**config.mk**
```make
export PLATFORM = asap7
export DESIGN_NAME = writeback_stage
export DESIGN_NICKNAME = d
export VERILOG_FILES = /design/src/rtl/writeback_stage.sv
export SDC_FILE = /design/constraint.sdc
export NUM_CORES = 1
export LEC_CHECK = 0
export BUFFER_PORTS_ARGS = -buffer_cell BUFx2_ASAP7_75t_R
export CORE_ASPECT_RATIO = 1.25
export CORE_MARGIN = 1.5
export CORE_UTILIZATION = 42
export CORNER = TC
export DETAILED_ROUTE_END_ITERATION = 16
export PLACE_DENSITY = 0.72
export SKIP_LAST_GASP = 1
export SLEW_MARGIN = 0
export SYNTH_ARGS = -nofsm -noshare
export SYNTH_HDL_FRONTEND = slang
export SYNTH_SLANG_ARGS = --single-unit
```
**constraint.sdc**
```tcl
# times in ps, capacitances in fF
create_clock -name clk -period 260 [get_ports clk]
set_input_delay 39 -clock clk [delete_from_list [all_inputs] [get_ports clk]]
set_output_delay 39 -clock clk [all_outputs]
set_load 1 [all_outputs]
```
**src/rtl/writeback_stage.sv**
```systemverilog
// Y86-64 writeback stage: W pipeline register, register-file write ports, halt FSM.
// Optional retired-instruction counter enabled by defining WB_RETIRE_CNT_EN.
module writeback_stage #(
    parameter int          DATA_W = 64,
    parameter int          CNT_W  = 32,
    parameter logic [3:0]  RNONE  = 4'hF
) (
    input  logic              clk,
    input  logic              rst,
    input  logic              w_stall,
    input  logic              w_bubble,
    input  logic [2:0]        m_stat,
    input  logic [3:0]        m_icode,
    input  logic [3:0]        m_dstE,
    input  logic [DATA_W-1:0] m_valE,
    input  logic [3:0]        m_dstM,
    input  logic [DATA_W-1:0] m_valM,
    output logic              wr_e_en,
    output logic [3:0]        wr_e_addr,
    output logic [DATA_W-1:0] wr_e_data,
    output logic              wr_m_en,
    output logic [3:0]        wr_m_addr,
    output logic [DATA_W-1:0] wr_m_data,
    output logic [3:0]        W_dstE,
    output logic [DATA_W-1:0] W_valE,
    output logic [3:0]        W_dstM,
    output logic [DATA_W-1:0] W_valM,
    output logic [3:0]        W_icode,
    output logic [2:0]        stat,
    output logic              halted,
    output logic [CNT_W-1:0]  retired_cnt
);
    localparam logic [2:0] AOK   = 3'd1;
    localparam logic [3:0] INOP  = 4'h1;

    typedef enum logic {S_RUN, S_HALT} state_t;

    typedef struct packed {
        logic              valid;
        logic [2:0]        stat;
        logic [3:0]        icode;
        logic [3:0]        dstE;
        logic [DATA_W-1:0] valE;
        logic [3:0]        dstM;
        logic [DATA_W-1:0] valM;
    } wreg_t;

    wreg_t  w_q, w_d, bubble_w;
    state_t state_q;
    logic   run, halt_now, can_wr;

    assign run      = (state_q == S_RUN);
    assign halt_now = w_q.valid && (w_q.stat != AOK);

    always_comb begin
        bubble_w       = '0;
        bubble_w.stat  = AOK;
        bubble_w.icode = INOP;
        bubble_w.dstE  = RNONE;
        bubble_w.dstM  = RNONE;
    end

    // A faulting instruction stays in W so its status remains visible once halted.
    always_comb begin
        w_d = w_q;
        if (run && !halt_now && !w_stall) begin
            if (w_bubble) begin
                w_d = bubble_w;
            end else begin
                w_d.valid = 1'b1;
                w_d.stat  = m_stat;
                w_d.icode = m_icode;
                w_d.dstE  = m_dstE;
                w_d.valE  = m_valE;
                w_d.dstM  = m_dstM;
                w_d.valM  = m_valM;
            end
        end
    end

    always_ff @(posedge clk) begin
        if (rst) begin
            w_q     <= bubble_w;
            state_q <= S_RUN;
        end else begin
            w_q <= w_d;
            if (run && halt_now) state_q <= S_HALT;
        end
    end

    // When both ports target the same register the M write wins.
    assign can_wr    = run && w_q.valid && (w_q.stat == AOK);
    assign wr_m_en   = can_wr && (w_q.dstM != RNONE);
    assign wr_e_en   = can_wr && (w_q.dstE != RNONE) && !(wr_m_en && (w_q.dstE == w_q.dstM));
    assign wr_e_addr = w_q.dstE;
    assign wr_e_data = w_q.valE;
    assign wr_m_addr = w_q.dstM;
    assign wr_m_data = w_q.valM;

    assign W_dstE  = w_q.dstE;
    assign W_valE  = w_q.valE;
    assign W_dstM  = w_q.dstM;
    assign W_valM  = w_q.valM;
    assign W_icode = w_q.icode;
    assign stat    = w_q.valid ? w_q.stat : AOK;
    assign halted  = (state_q == S_HALT);

`ifdef WB_RETIRE_CNT_EN
    logic [CNT_W-1:0] cnt_q, cnt_d;

    always_comb begin
        cnt_d = cnt_q;
        if (can_wr && !w_stall) cnt_d = cnt_q + 1'b1;
    end

    always_ff @(posedge clk) begin
        if (rst) cnt_q <= '0;
        else     cnt_q <= cnt_d;
    end

    assign retired_cnt = cnt_q;
`else
    assign retired_cnt = '0;
`endif

endmodule

```
Word level (Yosys, flattened, before mapping)

Index checks and enable logic that the tools add are counted.

Flip-flop bits (word level): 145
Latch bits: 0
Memory bits (writable): 0
ROM bits: 0
Output and inout bits: 314
Logic and storage cells: 29
Memories: 0

Add/sub/neg operators: 0
Multiply operators: 0
Divide/modulo/power cells: 0
$lt $le $gt $ge: 0
Equal/unequal tests: 5
Shift-type cells: 0
Muxes and demuxes: 2
Bitwise operators: 1
Reductions and logical operators: 13

Operators by type and width:

| kind                                                            | number |
|---|---|
| 144-bit 2-to-1 mux                                              | 1 |
| 1-bit logical AND                                               | 10 |
| 4-bit != test, second input constant                            | 2 |
| 4-bit == test                                                   | 1 |
| 3-bit by 1-bit == test with 1-bit output, second input constant | 1 |
| 1-bit logical NOT                                               | 3 |
| 3-bit 2-to-1 mux                                                | 1 |
| 3-bit by 1-bit != test with 1-bit output, second input constant | 1 |
| 1-bit NOT                                                       | 1 |

Depth between registers and ports, before layout

Gate-level depths: netlist of the first run.

Depth after elaboration: 7
Depth in mapped cells: 7
Gate-level depth less buffers: 4

Worst setup path after synthesis of the first run

OpenSTA, ideal clock, no wires.

Path kind: register -> register
From: register w_q[143] in the netlist's numbering
To: register w_q (netlist bit W_valE[0])
Setup time: 21.3 ps
Data arrival time: 227.2 ps
Slack: 11.5 ps
Stages on the path, launching flop included: 8
Path buffers: 3
Clock period less this slack: 248.5 ps
Cell sequence: DFFHQNx1 NAND2x1 OA31x2 BUFx6f BUFx12f BUFx6f OR5x1 OAI21x1

Cells in the longest elaborated chain, start to end: 4

RTL lines:

| element                         | RTL line | RTL |
|---|---|---|
| start: declaration              | 48       | `wreg_t w_q, w_d, bubble_w;` |
| start signal: assignment        | 83       | `w_q <= bubble_w;` |
| start signal: assignment        | 86       | `w_q <= w_d;` |
| 1-bit logical AND               | 53       | `assign halt_now = w_q.valid && (w_q.stat != AOK);` |
| 1-bit logical NOT               | 66       | `if (run && !halt_now && !w_stall) begin` |
| 1-bit logical AND (2 in series) | 66       |  |

No other way between the ends.
A chain may end at the register's enable or synchronous reset.

Worst setup path after layout of the first run

From: register w_q (netlist bit W_dstM[3])
To: output port wr_e_en

Cells in the longest elaborated chain, start to end: 5
Elaborated cells between the ends (all ways): 6
Classes of those cells: eq/ne: 2; reduce/logical: 4

RTL lines:

| element               | RTL line | RTL |
|---|---|---|
| 4-bit != test         | 93       | `assign wr_m_en = can_wr && (w_q.dstM != RNONE);` |
| 1-bit logical AND     | 93       |  |
| 1-bit logical AND (*) | 94       | `assign wr_e_en = can_wr && (w_q.dstE != RNONE) && !(wr_m_en && (w_q.dstE == w_q.dstM));` |
| 1-bit logical NOT (*) | 94       |  |
| 1-bit logical AND (*) | 94       |  |
| end: declaration      | 18       | `output logic wr_e_en,` |

Mark *: on every way between the ends. The rest lies on a longest branch, timed or not.

==> results.md, run 1 <==
* Slew @ Worst Pin at between 90 and 100 ps
* Residual DRC count at 0
* Final setup viols at 146
* Antenna Nets Post-Route at 0
* Pre-CTS setup slack at -4.80 ps
* Peak VDD IR at between 5 and 6 mV
* WL final at 3980 um
* Mapped cell area at 133 um2
* Total track usage at 9.91%
* Grt total ovfl at 0
* Via count at 11600
* Tightest Hold Check Type: in2reg
* Cell row count at 73
* Hold Violations, Final at 0
* Combinational family with the most area after synthesis: buffers and inverters
* Die Wd at 18.9 um
* Clk Latency, worst-skew pair at between 80 and 90 ps
* Setup crit start kind: register
* TritonCTS Buffers at 17
* Largest net degree at the start of global routing at 57
* Post-DP Area at 144 um2
* WS Path Type: reg2out
* Design area at 180 um2
* Crit Path Max Fanout at 4
* YS warnings at 1
* Nets at 1811
* CTS Buffer Depth at 2
* Post-synthesis simple-gate area fraction at between 20% and 30%
* Pwr dens at 10900 nW/um2
* Adder-cell share of the synthesized area at 0%
* Final HPWL from detailed placement at 2560 um
* CTS root buf: BUFx4
* Wire per inst at 2.18 um
* Placer Congestion at 0.562
* Clk_skew at 4.71 ps
* Unrepaired setup endpoints after global routing: yes
* Clk sink count at 145
* Share of layout cells above drive strength 1 at 55.4%
* Starting Density at 42.5%
* Drt first pass iters at 5
* Setup WS post-layout at -45.2 ps
* Synth unique cells at 23
* Die area at 433 um2
* CP arrival at 266 ps
* Synth top area share at 31.8%
* Core area at 313 um2
* DRT iter0 DRCs at 209
* Compound-Gate Fraction of Synth Area at 12.8%
* MaxCap Viol Count at 0
* Main area contributors after synthesis: DFFHQNx1 (32%), BUFx2 (21%), OR5x1 (13%)
* WP data required at 221 ps
* Seq/Total Area, Yosys at 31.8%
* H-tree levels at 4
* Slew Limit Fails at 0
* Setup TNS Final at -1778 ps
* Syn Area/Cell at 0.104 um2
* I/O Buffers at 428
* Rel. slew slack at 68.8%
* Critical path capture point type: output pin
* Clock transition at the registers of the reported paths at between 15 and 20 ps
* Post-route insts no fill at 1823
* Cell accounting for the most synthesized area: DFFHQNx1
* Vias in the first global route at between 10000 and 15000
* Leak Pwr at 0.192 uW
* Hold_ws at 4.80 ps
* Final period utilization at 117%
* First-pass GRT wire length at 5660 um
* CTS tree: done
* IO Pins at 461
* Most common cell after layout, fill and taps aside: BUFx2
* DR vias/cell at 6.38
* Commonest non-fill, non-tap cells in the layout: BUFx2 (635), INVx1 (276), DFFHQNx1 (145)
* Inst Count DP at 1522
* XOR/XNOR Fraction of Synth Area at 0.483%
* Failing checks: negative setup slack
* Syn Inst Count at 1279
* Fin crit period at 305 ps
* Number of diodes at 0
* Yosys reg bits at 145
* Layout overhead on the synthesized area at 35.2%
* Chip height at 22.9 um
* Outcome: finished, violations left
* F_max at 3280 MHz
==> where the power goes <==
| part | leakage, uW | internal (uW) | switching [uW] |
|---|---|---|---|
| Combinational | 0.151 | 253 | 208 |
| Sequential | 0.0322 | 702 | 17.2 |
| Clock | 0.00952 | 484 | 285 |
| Total | 0.192 | 1440 | 510 |
==> per-stage QoR <==
stage	total power, uW	utilization (%)
final	1950	57.4
after global routing	2000	57.4
after CTS	1870	53.2
after detailed placement	1060	46.2
after global placement	1060	46.2
after floorplan	998	-
==> worst max-delay path, stage by stage, from the launching register on <==
cell      delay (ps)
DFFHQNx1          64
XOR2x2            33
OR5x1             46
AND3x1            19
BUFx3             18
==> registers in the layout, indices dropped and copies added, names as in the netlist <==
name and count:
W_valM 64, halted 1, W_valE 64, W_icode 4, W_dstE 4, w_q 4, W_dstM 4
==> path summary, 6_finish.rpt <==
| path | endpoint | cells after the start | from | slack [ps] |
|---|---|---|---|---|
| worst max-delay path | wr_e_en | 4 | W_dstM[3]$_SDFFE_PP1P_ | -45 |
| worst min-delay path | W_valM[60]$_SDFFE_PP0P_ | 5 | m_valM[60] | 5 |
| worst max register to register | W_valE[63]$_SDFFE_PP0P_ | 9 | halted$_SDFFE_PP0P_ | -24 |
| worst min register to register | W_valE[49]$_SDFFE_PP0P_ | 2 | W_valE[49]$_SDFFE_PP0P_ | 68 |
==> cell families after synthesis <==
logic type                after synthesis
other                                   1
xor gates and xnor gates                4
AOI/OAI and AO/OA                     146
and+or+nand+nor                       300
buffers and inverters                 683
DFF                                   145
==> routing by layer <==
layer / wire, um / global-route usage [%]
M4: 519 / 5.22
M3: 1880 / 19.4
M2: 1380 / 20.3
M6: 0 / 0
M7: 0 / 0
M5: 207 / 3.66
==> what timing repair did <==
item	CTS	global route
gates resized for setup	15	124
hold buffers	189	25
gates cloned	0	20
pin swaps	8	157
setup buffers	14	23
hold endpoints to repair	142	25
endpoints found under the setup margin	29	156
==> final cells by class <==
type	instances	area (um2)
Fill cell	1421	133
Sequential cell	145	42.3
Inverter	280	12.3
Tie cell	32	1.40
Multi-Input combinational cell	450	48.4
Clock inverter	6	0.554
Clock buffer	26	5.83
Tap cell	146	4.26
Timing Repair Buffer	738	64.5
==> cells in the mapped netlist, drive strengths merged <==
cell	number
OA21	10
OR3	1
AND3	2
OR5	143
AO21	1
OA31	1
XOR2	4
INV	280
DFFHQN	145
AND2	2
AND5	1
OA211	2
BUF	403
TIELO	1
NAND2	13
OAI21	132
OR4	3
OR2	132
NOR2	3
Note: power is estimated with default switching activity, not from simulation.
==> run 2, diff against run 1 <==
Settings changed: ABC_AREA set to 1, PLACE_DENSITY 0.72 to 0.71.
==> results.md, run 2 <==
* Outcome: finished, violations left
* Failing checks: negative setup slack
* Leak Pwr at 0.166 uW
* I/O Buffers at approximately 430
* H-tree levels at 4
* Syn Inst Count at ~1300
* Antenna Nets Post-Route at 0
* Post-synth top cells: BUFx2 (361), AOI21x1 (147), DFFHQNx1 (145), INVx1 (145), AO21x1 (143)
* Slack of the worst reg-to-reg path at 10 ps
* CTS root buf: BUFx4
* Clk sink count at 145
* Reg2reg end: W_valM[17]$_SDFFE_PP0P_
* Final setup viols at 2
* FFs w/ async S/R, synth at 0%
* Grt total ovfl at 0
* YS warnings at 1
* Final core occ at 51.6%
* Slew @ Worst Pin at 111 ps
* Vias in the first global route at 10700
* Peak VDD IR at 8.45 mV
* Reg2reg path depth at 7
* Fillers at 1671
* Pwr dens at 10600 nW/um2
* Commonest non-fill, non-tap cells in the layout: BUFx2 (567), AOI21x1 (147), DFFHQNx1 (145)
* Nets at 1724
* DR vias/cell at around 6.3
* Main area contributors after synthesis: DFFHQNx1 (29%), BUFx2 (18%), NAND3x1 (15%)
* WP data required at about 220 ps
* Die area at 469 um2
* Setup TNS Final at -44.4 ps
* Ys flop type: DFFHQNx1
* Unrepaired setup endpoints after global routing: yes
* Synth top area share at 29.0%
* Critical path capture point type: output pin
* Layout overhead on the synthesized area at 20.7%
* Final period utilization at 111%
* Wire per inst at 2.09 um
* Crit path launch: W_dstE[3]$_SDFFE_PP1P_
* Multi-input logic area at 67.0 um2
* Residual DRC count at 0
* Seq/Total Area, Yosys at between 20% and 30%
* MaxCap Viol Count at 0
* Total Power at 1860 uW
* Hold Violations, Final at 0
* Post-DP Area at 159 um2
* Number of diodes at 0
* Yosys reg bits at approximately 150
* Clk Latency, worst-skew pair at 86 ps
* Drt first pass iters at 5
* CP Capture Point: wr_e_en
* Die Wd at 19.7 um
* Crit Path Max Fanout at 4
* Fin crit period at 289 ps
* Total track usage at 9.14%
* Cell accounting for the most synthesized area: DFFHQNx1
* Core area at 341 um2
* Hold_ws at 4.83 ps
* Chip height at between 20 and 25 um
* Share of layout cells above drive strength 1 at 51.6%
* Synth unique cells at 20
* Clk_skew at 5.20 ps
* CTS Buffer Depth at 2
* Largest net degree at the start of global routing at 34
* DRT iter0 DRCs at 184
* Syn Area/Cell at 0.113 um2
* WS Path Type: reg2out
* Storage cell area at roughly 42 um2
* Most frequent cell after synthesis: BUFx2
* TritonCTS Buffers at 17
* Rel. slew slack at around 65%
* Placer Congestion at 0.568
* Mapped cell area at between 100 and 150 um2
* Worst r2r src: w_q[143]$_SDFFE_PP0P_
* IO Pins at about 460
* Via count at roughly 11000
* Setup WS post-layout at -29.0 ps
* Tightest Hold Check Type: in2reg
* CP arrival at 250 ps
* First-pass GRT wire length at 5560 um
* F_max at roughly 3500 MHz
* Cell row count at 76
* Final HPWL from detailed placement at 2800 um
* Slew Limit Fails at 0
* CTS tree: done
* Setup crit start kind: register
* Clock transition at the registers of the reported paths at 16 ps
* WL final at roughly 3600 um
* Most common cell after layout, fill and taps aside: BUFx2
* Design area at 176 um2
* Starting Density at approximately 43%
-- run 2: critical path: stages (launching register included) --
cell      delay, ps
DFFHQNx1         66
XNOR2x2          42
NAND2x1          12
NOR2x1           12
AOI21x1          12
BUFx3            19
-- run 2: worst min-delay path by stage --
stage | slack [ps] | startpoint | cells past startpoint | endpoint
3_3_place_gp | 56 | halted$_SDFFE_PP0P_ | 1 | halted$_SDFFE_PP0P_
3_5_place_dp | 57 | halted$_SDFFE_PP0P_ | 1 | halted$_SDFFE_PP0P_
2_1_floorplan | 55 | halted$_SDFFE_PP0P_ | 1 | halted$_SDFFE_PP0P_
6_report | 5 | m_valE[21] | 4 | W_valE[21]$_SDFFE_PP0P_
4_1_cts | 0.9 | m_valE[56] | 4 | W_valE[56]$_SDFFE_PP0P_
5_1_grt | 0.5 | m_valE[56] | 4 | W_valE[56]$_SDFFE_PP0P_
-- run 2: cell type report --
cell class                      instances  share of cell area [%]
Tap cell                              152                    2.52
Tie cell                               32                   0.795
Clock inverter                          5                   0.223
Inverter                              147                    3.70
Multi-Input combinational cell        600                    38.1
Clock buffer                           27                    2.96
Sequential cell                       145                    24.0
Timing Repair Buffer                  634                    27.7
-- run 2: layer usage --
layer / routed length [um] / up-vias / GRT usage [%]
M5: 239 / 2 / 3.54
M2: 1300 / 5619 / 18.6
M7: 0 / - / 0
M1: - / 4307 / -
M6: 0 / 0 / 0
M4: 428 / 236 / 4.35
M3: 1680 / 726 / 18.3
-- run 2: cell families after synthesis --
group,Yosys count,synth area share (%)
buffers and inverters,547,25.1
DFF,145,29.0
other,1,0.0300
xor gates and xnor gates,4,0.439
AOI/OAI and AO/OA,292,20.5
and+or+nand+nor,304,25.0
-- run 2: report_power, final --
part | internal (uW) | total, uW | switching (uW)
Sequential | 706 | 726 | 19.6
Combinational | 222 | 452 | 230
Clock | 417 | 687 | 270
-- run 2: through the flow --
stage               std cells  setup WS (ps)
finish                   1742          -29.0
global route             1742          -43.7
CTS                      1742          -36.9
detailed placement       1559           25.3
global placement         1559           30.6
floorplan                1324           28.9
-- run 2: repair_timing --
item,4_1_cts,5_1_grt
cloned,0,0
hold buffers,140,0
endpoints found under the setup margin,2,6
gates resized for setup,3,5
setup buffers,11,1
pin swaps,5,2
hold endpoints to repair,141,0
